==> config.mk <==
export PLATFORM = ihp-sg13g2
export DESIGN_NAME = processed_data_collector
export DESIGN_NICKNAME = d
export VERILOG_FILES = /design/src/rtl/processed_data_collector.sv
export SDC_FILE = /design/constraint.sdc
export NUM_CORES = 1
export LEC_CHECK = 0
export BUFFER_PORTS_ARGS = -buffer_cell sg13g2_buf_2
export CORE_MARGIN = 30
export CORE_UTILIZATION = 35
export DETAILED_ROUTE_END_ITERATION = 16
export HOLD_SLACK_MARGIN = 0.06
export PLACE_DENSITY = 0.64
export SLEW_MARGIN = 20
export SYNTH_ARGS = -nofsm -noshare
export SYNTH_HDL_FRONTEND = slang
export SYNTH_SLANG_ARGS = --single-unit
==> constraint.sdc <==
create_clock -name clk -period 1.4 [get_ports clk]
set_input_delay 0.07 -clock clk [delete_from_list [all_inputs] [get_ports clk]]
set_output_delay 0.07 -clock clk [all_outputs]
set_load 0.03 [all_outputs]
==> src/rtl/processed_data_collector.sv <==
// Collector FIFO at the tail of the sensor pipeline: captures valid-only words,
// serves them over ready/valid, and drops and counts words that arrive while full.
module processed_data_collector #(
    parameter int DATA_WIDTH = 16,
    parameter int DEPTH      = 4,
    parameter int CNT_W      = $clog2(DEPTH) + 1
) (
    input  logic                  clk,
    input  logic                  reset,
    input  logic [DATA_WIDTH-1:0] data_in,
    input  logic                  valid_in,
    input  logic                  out_ready,
    input  logic                  clear_overflow,
    output logic [DATA_WIDTH-1:0] out_data,
    output logic                  out_valid,
    output logic [CNT_W-1:0]      level,
    output logic                  overflow,
    output logic [7:0]            drop_count
);

    localparam int PTR_W = $clog2(DEPTH);

    logic [DATA_WIDTH-1:0] mem_q [DEPTH];
    logic [PTR_W-1:0]      wr_ptr_q, wr_ptr_d;
    logic [PTR_W-1:0]      rd_ptr_q, rd_ptr_d;
    logic [CNT_W-1:0]      level_q, level_d;
    logic                  overflow_q, overflow_d;
    logic [7:0]            drop_count_q, drop_count_d;

    logic full, pop, push, drop;

    // A pop in the same cycle frees a slot, so a full FIFO still accepts the incoming word.
    assign full = (level_q == CNT_W'(DEPTH));
    assign pop  = (level_q != '0) && out_ready;
    assign push = valid_in && (!full || pop);
    assign drop = valid_in && full && !pop;

    always_comb begin
        wr_ptr_d     = wr_ptr_q;
        rd_ptr_d     = rd_ptr_q;
        level_d      = level_q;
        overflow_d   = overflow_q;
        drop_count_d = drop_count_q;

        if (push) begin
            wr_ptr_d = wr_ptr_q + PTR_W'(1);
        end
        if (pop) begin
            rd_ptr_d = rd_ptr_q + PTR_W'(1);
        end

        case ({push, pop})
            2'b10:   level_d = level_q + CNT_W'(1);
            2'b01:   level_d = level_q - CNT_W'(1);
            default: level_d = level_q;
        endcase

        // A drop coinciding with a clear counts as the first drop after the clear.
        if (drop) begin
            overflow_d = 1'b1;
            if (clear_overflow) begin
                drop_count_d = 8'd1;
            end else if (drop_count_q != 8'hFF) begin
                drop_count_d = drop_count_q + 8'd1;
            end
        end else if (clear_overflow) begin
            overflow_d   = 1'b0;
            drop_count_d = 8'd0;
        end
    end

    always_ff @(posedge clk or negedge reset) begin
        if (!reset) begin
            wr_ptr_q     <= '0;
            rd_ptr_q     <= '0;
            level_q      <= '0;
            overflow_q   <= 1'b0;
            drop_count_q <= 8'd0;
        end else begin
            wr_ptr_q     <= wr_ptr_d;
            rd_ptr_q     <= rd_ptr_d;
            level_q      <= level_d;
            overflow_q   <= overflow_d;
            drop_count_q <= drop_count_d;
        end
    end

    always_ff @(posedge clk or negedge reset) begin
        if (!reset) begin
            for (int i = 0; i < DEPTH; i++) begin
                mem_q[i] <= '0;
            end
        end else if (push) begin
            mem_q[wr_ptr_q] <= data_in;
        end
    end

    assign out_data   = mem_q[rd_ptr_q];
    assign out_valid  = (level_q != '0);
    assign level      = level_q;
    assign overflow   = overflow_q;
    assign drop_count = drop_count_q;

endmodule
== Word-level counts from Yosys, hierarchy flattened ==
Index checks and enable logic that the tools add are counted.

* Flip-flop bits (word level): 80
* Input bits: 21
* Word-level logic and storage cells: 49

* $add $sub $neg: 5
* $lt $le $gt $ge: 3
* Equality and inequality tests: 4
* Muxes and demuxes: 13
* Bitwise logic cells: 2
* Reduce and logical (&&, ||, !) cells: 13

{| class="wikitable"
|+ Operators with widths
! kind !! count
|-
| $bwmux 64 || 1
|-
| $mux 16 || 3
|-
| $bmux 16 s2 || 1
|-
| $demux 16 s2 || 1
|-
| $mux 8 || 4
|-
| $add 8x1->8 const B || 1
|-
| $ne 8x8->1 const B || 1
|-
| $ge 3x3->1 const B || 2
|-
| $not 2->3 || 2
|-
| $pmux 3 s2 || 1
|-
| $reduce_bool 2->1 || 3
|-
| $logic_and 1x1->1 || 5
|-
| $add 2x1->2 const B || 2
|-
| $add 3x1->3 const B || 1
|-
| $eq 3x3->1 const B || 1
|-
| $lt 3x1->1 const B || 1
|-
| $reduce_bool 3->1 || 1
|-
| $sub 3x1->3 const B || 1
|-
| $eq 2x1->1 const B || 1
|-
| $eq 2x2->1 const B || 1
|-
| $logic_not 1->1 || 2
|-
| $mux 1 || 2
|-
| $reduce_and 2->1 || 1
|-
| $logic_or 1x1->1 || 1
|}

== Longest topological paths before layout ==
Gate-level depths: netlist (run 1).

* Depth after elaboration: 6
* Gate-level depth with buffers: 7

== Worst setup path after synthesis (run 1) ==
OpenSTA, ideal clock, no wires.

* Path type: reg-to-reg
* Start: reg level_q[1] (netlist: level[1])
* End: reg mem_q[38] (netlist bit)
* Setup time: 122 ps
* Data arrival time: 1201 ps
* Required time: 1278 ps
* Setup slack: 77 ps
* Cell stages (with the launch flop): 7
* Buffers on the path: 2
* Path through: dfrbpq_1 -> buf_16 -> or2_2 -> o21ai_1 -> nor3_2 -> buf_8 -> mux2_1

* Word-level cells in the longest chain between the ends: 4
* Elaborated cells between the ends (all ways): 6

{| class="wikitable"
|+ Ends and longest elaborated chain
! item !! RTL line !! RTL
|-
| start: declaration || 26 || <nowiki>logic [CNT_W-1:0] level_q, level_d;</nowiki>
|-
| start signal: assignment || 82 || <nowiki>level_q <= level_d;</nowiki>
|-
| $eq 3x3->1 / $reduce_bool 3->1 (equally long branches) || 33, 34 ||
|-
| $logic_not 1->1 / $logic_and 1x1->1 (equally long branches) || 35, 34 ||
|-
| $logic_or 1x1->1 (*) || 35 || <nowiki>assign push = valid_in && (!full || pop);</nowiki>
|-
| $logic_and 1x1->1 (*) || 35 ||
|-
| end signal: indexed assignment || 94 || <nowiki>mem_q[wr_ptr_q] <= data_in;</nowiki>
|-
| end: declaration || 23 || <nowiki>logic [DATA_WIDTH-1:0] mem_q [DEPTH];</nowiki>
|}

Mark *: on every way between the ends. The rest lies on a longest branch, timed or not.
A chain may end at the register's enable or synchronous reset.

== Worst setup path after layout (run 1) ==
* Start: reg rd_ptr_q[0]
* End: out out_data[7]

* Word-level cells in the longest chain between the ends: 4

{| class="wikitable"
|+ Ends and longest elaborated chain
! item !! RTL line !! RTL
|-
| start: declaration || 25 || <nowiki>logic [PTR_W-1:0] rd_ptr_q, rd_ptr_d;</nowiki>
|-
| start signal: assignment || 81 || <nowiki>rd_ptr_q <= rd_ptr_d;</nowiki>
|-
| $not 2->3 (not written as such) || 98 || <nowiki>assign out_data = mem_q[rd_ptr_q];</nowiki>
|-
| $bmux 16 s2 || 98 ||
|-
| $mux 16 (not written as such) (2 in a row) || 98 ||
|-
| end: declaration || 14 || <nowiki>output logic [DATA_WIDTH-1:0] out_data,</nowiki>
|}

Every way passes these cells. The select of a mux whose other input is x is not followed.

==> results of run 1 <==
## final timing paths
kind	start	to	slack [ps]	depth (start not counted)
setup / recovery	rd_ptr_q[0]	out_data[7]	80	3
hold / removal	rd_ptr_q[1]	rd_ptr_q[1]	300	1
setup reg to reg	level[0]	mem_q[42]	190	5
hold reg to reg	rd_ptr_q[1]	rd_ptr_q[1]	300	1
max in group asynchronous	reset	mem_q[15]	630	4
min in group asynchronous	reset	mem_q[39]	440	3
## per-layer routing
layer	track usage, %	up-vias
Metal5	0	-
Metal4	0	0
Metal3	7.21	16
Metal2	9.73	1040
Metal1	-	1243
## cell usage after synthesis, drive strengths merged
cell type | instances | area share [%]
a21oi | 11 | 1.5
and2 | 4 | 0.54
and3 | 1 | 0.19
and4 | 3 | 0.65
buf | 14 | 3.2
dfrbpq | 80 | 58
inv | 6 | 0.49
mux2 | 66 | 18
mux4 | 16 | 9.1
nand2 | 6 | 0.65
nand2b | 5 | 0.68
nand3 | 8 | 1.1
nand4 | 2 | 0.32
nor2 | 4 | 0.43
nor2b | 8 | 1.1
nor3 | 11 | 1.7
nor4 | 2 | 0.49
o21ai | 6 | 0.81
or2 | 1 | 0.16
xnor2 | 3 | 0.65
## power by group through the flow
stage	clock network (mW)	logic, mW	registers, mW
after floorplan	0	2.25	4.79
after global placement	0	2.94	4.86
after detailed placement	0	2.96	4.89
after CTS	1.45	3.01	4.86
after global routing	1.54	3.16	4.92
final	1.42	2.93	4.85
## repair_timing
action / in CTS / in global routing
hold endpoints to repair: 69 / 1
hold buffers: 19 / 1
setup buffers: 0 / 0
endpoints found under the setup margin: 0 / 0
## area by class of cell
cell class                      instances  area, sq um  share of cell area [%]
Clock buffer                           17          392                    4.94
Inverter                                6         32.7                   0.412
Timing Repair Buffer                  104         1040                    13.1
Sequential cell                        80         3920                    49.4
Multi-Input combinational cell        157         2550                    32.2
## through the flow
stage	util, %	total power [mW]
after floorplan	-	7.04
after global placement	38.4	7.80
after detailed placement	38.4	7.85
after CTS	42.1	9.32
after global routing	42.2	9.62
final	42.2	9.20
## state kept, by name, indices dropped and copies added, names as in the netlist
| register | count |
|---|---|
| overflow | 1 |
| rd_ptr_q | 2 |
| wr_ptr_q | 2 |
| mem_q | 64 |
| drop_count | 8 |
| level | 3 |
## cell families (layout without fill, tap and decap cells)
group                  after synthesis  count (layout)  share of synthesized area [%]
buffers and inverters               20             127                           3.67
AND/OR/NAND/NOR                     55              55                           7.97
flip-flops                          80              80                           58.3
multiplexers                        82              82                           27.1
AO/OA/AOI/OAI                       17              17                           2.30
XOR/XNOR                             3               3                          0.648
## layout by cell type (no fill, tap or decap), drive strengths merged
master and count:
and4 3, buf 101, nor2 4, mux4 16, nor2b 8, a21oi 11, nor3 11, nand2b 5
inv 6, and2 4, or2 1, dlygate4sd3 20, xnor2 3, o21ai 6, nand3 8, dfrbpq 80
mux2 66, and3 1, nand2 6, nand4 2, nor4 2
## critical path, cell delays in order (launching register included)
cell and delay [ps]:
dfrbpq_1 240, buf_2 250, mux4_1 310, buf_2 130
==> impl_metrics.yaml, run 1 <==
sta:
  finalHoldViolCount: 0
  tightest_slew_ps: 275
  timing.fmax_mhz: 760
  setup_ws_ps: 84.1
  holdWs_ps: 301
  drv_slew: 0
  rsz0062_at_grt: "false"
  fanout_violations: 1
  clock_skew_ps: 2.37
  slew_headroom_pct: 89.0
  setup_viol_count_final: 0
  finalCriticalPeriod_ps: 1320
  tns_ps: 0
  finalCritPeriodShare_pct: 94.0
logic_synthesis:
  synth-seq-cells: 80
  synth_warnings: 1
  synth_area_per_cell_sq_um: 26.1
  synth_cell_types: 26
  yosysSeqAreaShare_pct: 58.3
  syn_inst: 257
  netlist_area_sq_um: 6720
  synthesis.nets: 278
detailed_routing:
  firstDrtPassIters: 4
  routed_wirelength_mm: 11.8
  final_antenna_net_count: 0
  drt-initial-drc-count: 70
  drt-metal2-wl_mm: 6.22
  dr_wl_metal4_um: 68
  routed-wl-metal3_mm: 5.51
  top_layer: "Metal4"
  vias_per_cell: 6.32
  via_count: 2299
  wire_per_inst_um: 32.4
  drc: 0
clock_tree:
  cts_resized: 0
  path_clk_slew_ps: 30
  clockRootBuffer: "buf_4"
  cts_tree: "built"
  htree_levels: 4
  clock_sinks: 80
  cts_buffers: 17
  cts_buffer_depth: 2
  worstSkewPairLatency_ps: 330
floorplan:
  initial_utilization_pct: 35.7
  die_area_sq_um: 39400
  n_tap_cell: 0
  die_height_um: 199
  core_area_sq_um: 18800
  io_pins: 50
  die_w_um: 199
  fp-row-count: 36
place:
  dp_hpwl_mm: 8.90
  portBuffers: 49
  dp.cells: 327
  gp_congestion: 0.493
  dpl_cell_area_sq_um: 7220
  pre_cts_slack_ps: 169
global_routing:
  grtUsageTotal_pct: 4.17
  grt_pass1_wl_mm: 18.3
  antenna_found_initial: 0
  grt_max_degree: 17
  overflow: 0
  grt_pass1_vias: 2641
power:
  sw_frac_of_total_pct: 24.4
  p_int_mw: 6.95
  combinationalPowerShare_pct: 31.8
  p_leak_nw: 737
  p_per_area_nw_per_um2: 1160
  ir_drop_uv: 10300
  switchingPower_mw: 2.25
  seq_power_share_pct: 52.7
  p_clk_share_pct: 15.5
layout:
  fillCellCount: 1088
  nets: 387
  drive_gt1_share_pct: 23.4
  postLayoutCellArea_sq_um: 7940
  area_growth_pct: 18.1
  antennaDiodeCount: 0
  finalNonFillerCells: 364
critical_path:
  critPathRequiredTime_ps: 1330
  crit_fanout: 8
  crit_type: "reg2out"
  cp.arrival_ps: 1250
  crit_path_end_kind: "primary output"
  cp-start-kind: "flip-flop"
run_status:
  run_status: "finished with violations"
  violations: "max-fanout violations"
hold_path:
  hold_path_class: "reg2reg"
run:
  cap_violations: 0
Power figures use the tool's default switching activity.
==> inputs of run 2 (changes only) <==
- CORE_MARGIN: 30 -> 17
==> run 2 against run 1 <==
The flow still finishes with violations (max-fanout violations). Clock-buffer cell count unchanged. Design area up 0.21%. Combinational power hardly changed. Die area shrank 24%. Critical path type unchanged. Critical endpoint is now out_data[11].
==> impl_metrics.yaml, run 2 (synthesis gave the netlist of run 1 again) <==
power:
  sw_frac_of_total_pct: 24.5
  p_clk_share_pct: 15.6
  p_leak_nw: 738
  p_per_area_nw_per_um2: 1160
  switchingPower_mw: 2.26
  p_int_mw: 6.97
  combinationalPowerShare_pct: 31.8
  ir_drop_uv: 9490
  seq_power_share_pct: 52.6
detailed_routing:
  routed-wl-metal3_mm: 5.24
  firstDrtPassIters: 4
  drt-metal2-wl_mm: 5.87
  routed_wirelength_mm: 11.2
  final_antenna_net_count: 0
  drt-initial-drc-count: 130
  via_count: 2348
  wire_per_inst_um: 30.6
  dr_wl_metal4_um: 121
  drc: 0
  vias_per_cell: 6.40
sta:
  timing.fmax_mhz: 782
  tightest_slew_ps: 264
  rsz0062_at_grt: "false"
  setup_viol_count_final: 0
  finalCriticalPeriod_ps: 1280
  finalHoldViolCount: 0
  fanout_violations: 1
  drv_slew: 0
  clock_skew_ps: 3.87
  finalCritPeriodShare_pct: 91.3
  tns_ps: 0
  slew_headroom_pct: 89.5
critical_path:
  crit_type: "reg2out"
  crit_fanout: 8
  critPathRequiredTime_ps: 1330
  cp-start-kind: "flip-flop"
  cp.arrival_ps: 1210
  rrSetupSlack_ps: 180
  crit_path_end_kind: "primary output"
layout:
  antennaDiodeCount: 0
  area_growth_pct: 18.4
  nets: 390
  largest_register_ffs: 64
  drive_gt1_share_pct: 22.1
  final_common_cell: "dfrbpq_1"
  layout_common_cells: "dfrbpq_1, mux2_1, buf_2"
  top_register: "mem_q"
  postLayoutCellArea_sq_um: 7950
clock_tree:
  cts_setup_buffers: 0
  cts_buffers: 17
  htree_levels: 4
  path_clk_slew_ps: 30
  cts_buffer_depth: 2
  worstSkewPairLatency_ps: 340
  cts_tree: "built"
  clock_sinks: 80
  clockRootBuffer: "buf_4"
place:
  dp_hpwl_mm: 8.42
  dpl_cell_area_sq_um: 7240
  gp_congestion: 0.478
  portBuffers: 49
global_routing:
  grt_max_degree: 17
  grtUsageTotal_pct: 5.44
  grt_pass1_wl_mm: 17.8
  grt_pass1_vias: 2628
  overflow: 0
  antenna_found_initial: 0
floorplan:
  die_area_sq_um: 29800
  die_height_um: 173
  die_w_um: 173
  initial_utilization_pct: 35.7
  n_tap_cell: 0
  fp-row-count: 36
  core_area_sq_um: 18800
  io_pins: 50
hold_path:
  hold_path_class: "in2reg"
run:
  cap_violations: 0
run_status:
  violations: "max-fanout violations"
  run_status: "finished with violations"
[run 2: changes by cell type in the layout (fill, tap and decap cells not counted), sizes merged]
cell         delta
dlygate4sd3     -1
buf             +4
[run 2: critical path: stages (launching register included)]
cell	delay, ps
dfrbpq_1	190
buf_4	160
buf_1	150
mux4_1	250
buf_2	120
[run 2: stage by stage]
step | setup slack, ps | util (%) | hold WS, ps | instances | total power, mW
floorplan | 76.9 | - | 167 | 257 | 7.04
global placement | 236 | 38.5 | 230 | 331 | 7.79
detailed placement | 195 | 38.5 | 232 | 331 | 7.83
CTS | 31.2 | 42.2 | 68.8 | 367 | 9.32
global route | 40.3 | 42.3 | 71.5 | 367 | 9.66
finish | 121 | 42.3 | 85.8 | 367 | 9.23
[run 2: final cells by class]
type,instances,area (sq um)
Fill cell,1083,10900
Sequential cell,80,3920
Multi-Input combinational cell,157,2550
Timing Repair Buffer,107,1060
Clock buffer,17,392
Inverter,6,32.7
[run 2: power groups by stage]
| stage | Clock (mW) | Combinational (mW) | Sequential (mW) |
|---|---|---|---|
| after CTS | 1.46 | 2.99 | 4.87 |
| after floorplan | 0 | 2.25 | 4.79 |
| final | 1.43 | 2.93 | 4.86 |
| after global placement | 0 | 2.91 | 4.88 |
| after global routing | 1.55 | 3.15 | 4.95 |
| after detailed placement | 0 | 2.93 | 4.90 |
[run 2: what timing repair did]
| action | 4_1_cts | 5_1_grt |
|---|---|---|
| setup endpoints to repair | 0 | 2 |
| endpoints found under the hold margin | 76 | 0 |
| hold buffers | 19 | 0 |
| resized for setup | 0 | 1 |
[run 2: worst paths after layout]
check                                 start       endpoint  depth (start not counted)
worst max-delay path            rd_ptr_q[0]   out_data[11]                          4
worst max register to register     level[0]      mem_q[34]                          5
worst min register to register     overflow       overflow                          2
min in group asynchronous             reset  drop_count[2]                          2
max in group asynchronous             reset      mem_q[28]                          4
worst min-delay path               valid_in    wr_ptr_q[1]                          4
[run 2: layer usage]
metal   part of all wire [%]  vias up  track usage [%]
Metal5                     0        -                0
Metal4                   1.1        0                0
Metal3                    47       27             8.95
Metal2                    52     1072             13.3
Metal1                     -     1249                -
==> inputs of run 3 (changes only) <==
- HOLD_SLACK_MARGIN: 0.06 -> default
- PLACE_DENSITY: 0.64 -> 0.66
- clock period: 1.4 -> 1 ns (I/O delays scaled with it)
==> run 3 against run 2 <==
The run ends with max-fanout violations, negative setup slack unresolved. Critical path depth decreased by 1. Wire length increased by 11%. Sequential share of layout area decreased by 4.3 points. Clock power increased by 59%. Die area unchanged. Critical path type unchanged.
==> impl_metrics.yaml, run 3 (synthesis gave the netlist of run 1 again) <==
run_status:
  run_status: "finished with violations"
  violations: "max-fanout violations, negative setup slack"
floorplan:
  die_w_um: 173
  core_area_sq_um: 18800
  n_tap_cell: 0
  die_area_sq_um: 29800
  initial_utilization_pct: 35.7
  die_height_um: 173
  io_pins: 50
  fp-row-count: 36
sta:
  finalHoldViolCount: 0
  rsz0062_at_grt: "true"
  timing.fmax_mhz: 918
  slew_headroom_pct: 90.2
  drv_slew: 0
  fanout_violations: 1
  finalCriticalPeriod_ps: 1090
  tns_ps: -4770
  tightest_slew_ps: 245
  finalCritPeriodShare_pct: 109
  clock_skew_ps: 3.58
  setup_viol_count_final: 79
  setup_ws_ps: -89.9
power:
  p_leak_nw: 704
  p_per_area_nw_per_um2: 1610
  ir_drop_uv: 17500
place:
  dp_hpwl_mm: 8.84
  gp_congestion: 0.491
  portBuffers: 49
  dp.cells: 346
critical_path:
  cp-start-kind: "flip-flop"
  rr_worst_depth: 8
  rrSetupSlack_ps: -90
  crit_type: "reg2out"
  crit_fanout: 4
  reg2reg_from: "level[1]"
  critPathRequiredTime_ps: 950
  crit_path_end_kind: "primary output"
  reg2reg_to: "mem_q[5]"
  cp.arrival_ps: 1040
layout:
  antennaDiodeCount: 0
  area_growth_pct: 30.2
  largest_register_ffs: 64
  top_register: "mem_q"
  final_common_cell: "dfrbpq_1"
  finalNonFillerCells: 412
  drive_gt1_share_pct: 32.3
  layout_common_cells: "dfrbpq_1, mux2_1, buf_1"
  nets: 420
global_routing:
  grtUsageTotal_pct: 5.92
  antenna_found_initial: 0
  grt_max_degree: 17
  overflow: 0
  grt_pass1_vias: 2812
  grt_pass1_wl_mm: 19.4
detailed_routing:
  firstDrtPassIters: 4
  dr_wl_metal4_um: 133
  via_count: 2568
  routed-wl-metal3_mm: 5.44
  routed_wirelength_mm: 12.5
  vias_per_cell: 6.23
  drt-metal2-wl_mm: 6.91
  drt-initial-drc-count: 90
  final_antenna_net_count: 0
  wire_per_inst_um: 30.3
  drc: 0
clock_tree:
  cts_buffer_depth: 2
  clockRootBuffer: "buf_4"
  cts_buffers: 17
  cts_tree: "built"
  htree_levels: 4
  path_clk_slew_ps: 40
  clock_sinks: 80
  worstSkewPairLatency_ps: 340
run:
  cap_violations: 0
hold_path:
  hold_end: "rd_ptr_q[0]"
  hold_path_class: "in2reg"
  worstHoldStart: "out_ready"
  holdPathStages: 4
[run 3: changes by cell type in the layout (fill, tap and decap cells not counted), moves of 5 or more]
cell      delta
buf_2        -5
buf_8       +16
dfrbpq_2     +8
nor3_2       +6
dfrbpq_1     -8
nor3_1       -6
buf_4       +20
buf_1       +16
[run 3: worst max-delay path by stage]
stage / start / endpoint / slack, ps / cells past startpoint
after floorplan: level[1] / mem_q[38] / -250 / 6
after global placement: drop_count[3] / drop_count[4] / -40 / 4
after detailed placement: drop_count[3] / drop_count[6] / -60 / 5
after CTS: rd_ptr_q[0] / out_data[6] / -130 / 3
after global routing: rd_ptr_q[0] / out_data[6] / -180 / 3
final: rd_ptr_q[0] / out_data[7] / -90 / 3
[run 3: report_power, final]
| group | total (mW) | switching, mW | internal (mW) |
|---|---|---|---|
| Combinational | 5.01 | 2.00 | 3.01 |
| Clock | 2.27 | 0.892 | 1.38 |
| Sequential | 6.85 | 0.546 | 6.30 |
[run 3: what timing repair did]
item	in CTS	in global routing
pin swaps	11	11
resized for setup	55	22
setup buffers	15	7
hold buffers	17	0
setup endpoints to repair	87	93
hold endpoints to repair	66	0
[run 3: per-stage QoR]
| step | util, % | setup slack, ps | hold slack, ps | total power, mW | instance area [sq um] |
|---|---|---|---|---|---|
| 2_1_floorplan | - | -254 | 147 | 9.87 | 6740 |
| 3_3_place_gp | 39.5 | -44.3 | 269 | 11.0 | 7430 |
| 3_5_place_dp | 39.6 | -64.7 | 271 | 11.1 | 7440 |
| 4_1_cts | 45.9 | -128 | 0.137 | 14.1 | 8630 |
| 5_1_grt | 46.5 | -176 | 10.6 | 14.8 | 8750 |
| 6_report | 46.5 | -89.9 | 18.2 | 14.1 | 8750 |
[run 3: layout make-up]
| class | count | area [sq um] |
|---|---|---|
| Timing Repair Buffer | 137 | 1650 |
| Inverter | 6 | 32.7 |
| Fill cell | 1042 | 10100 |
| Sequential cell | 80 | 3930 |
| Multi-Input combinational cell | 157 | 2630 |
| Clock buffer | 32 | 501 |
[run 3: critical path, stage by stage (launching register included)]
cell and delay (ps):
dfrbpq_2 240, buf_8 110, mux4_1 240, buf_4 100
[run 3: per-layer routing]
metal	vias to the layer above	global-route usage (%)	part of all wire (%)
Metal1	1331	-	-
Metal2	1206	14.8	55
Metal3	31	9.47	44
Metal4	0	0.0460	1.1
Metal5	-	0	0
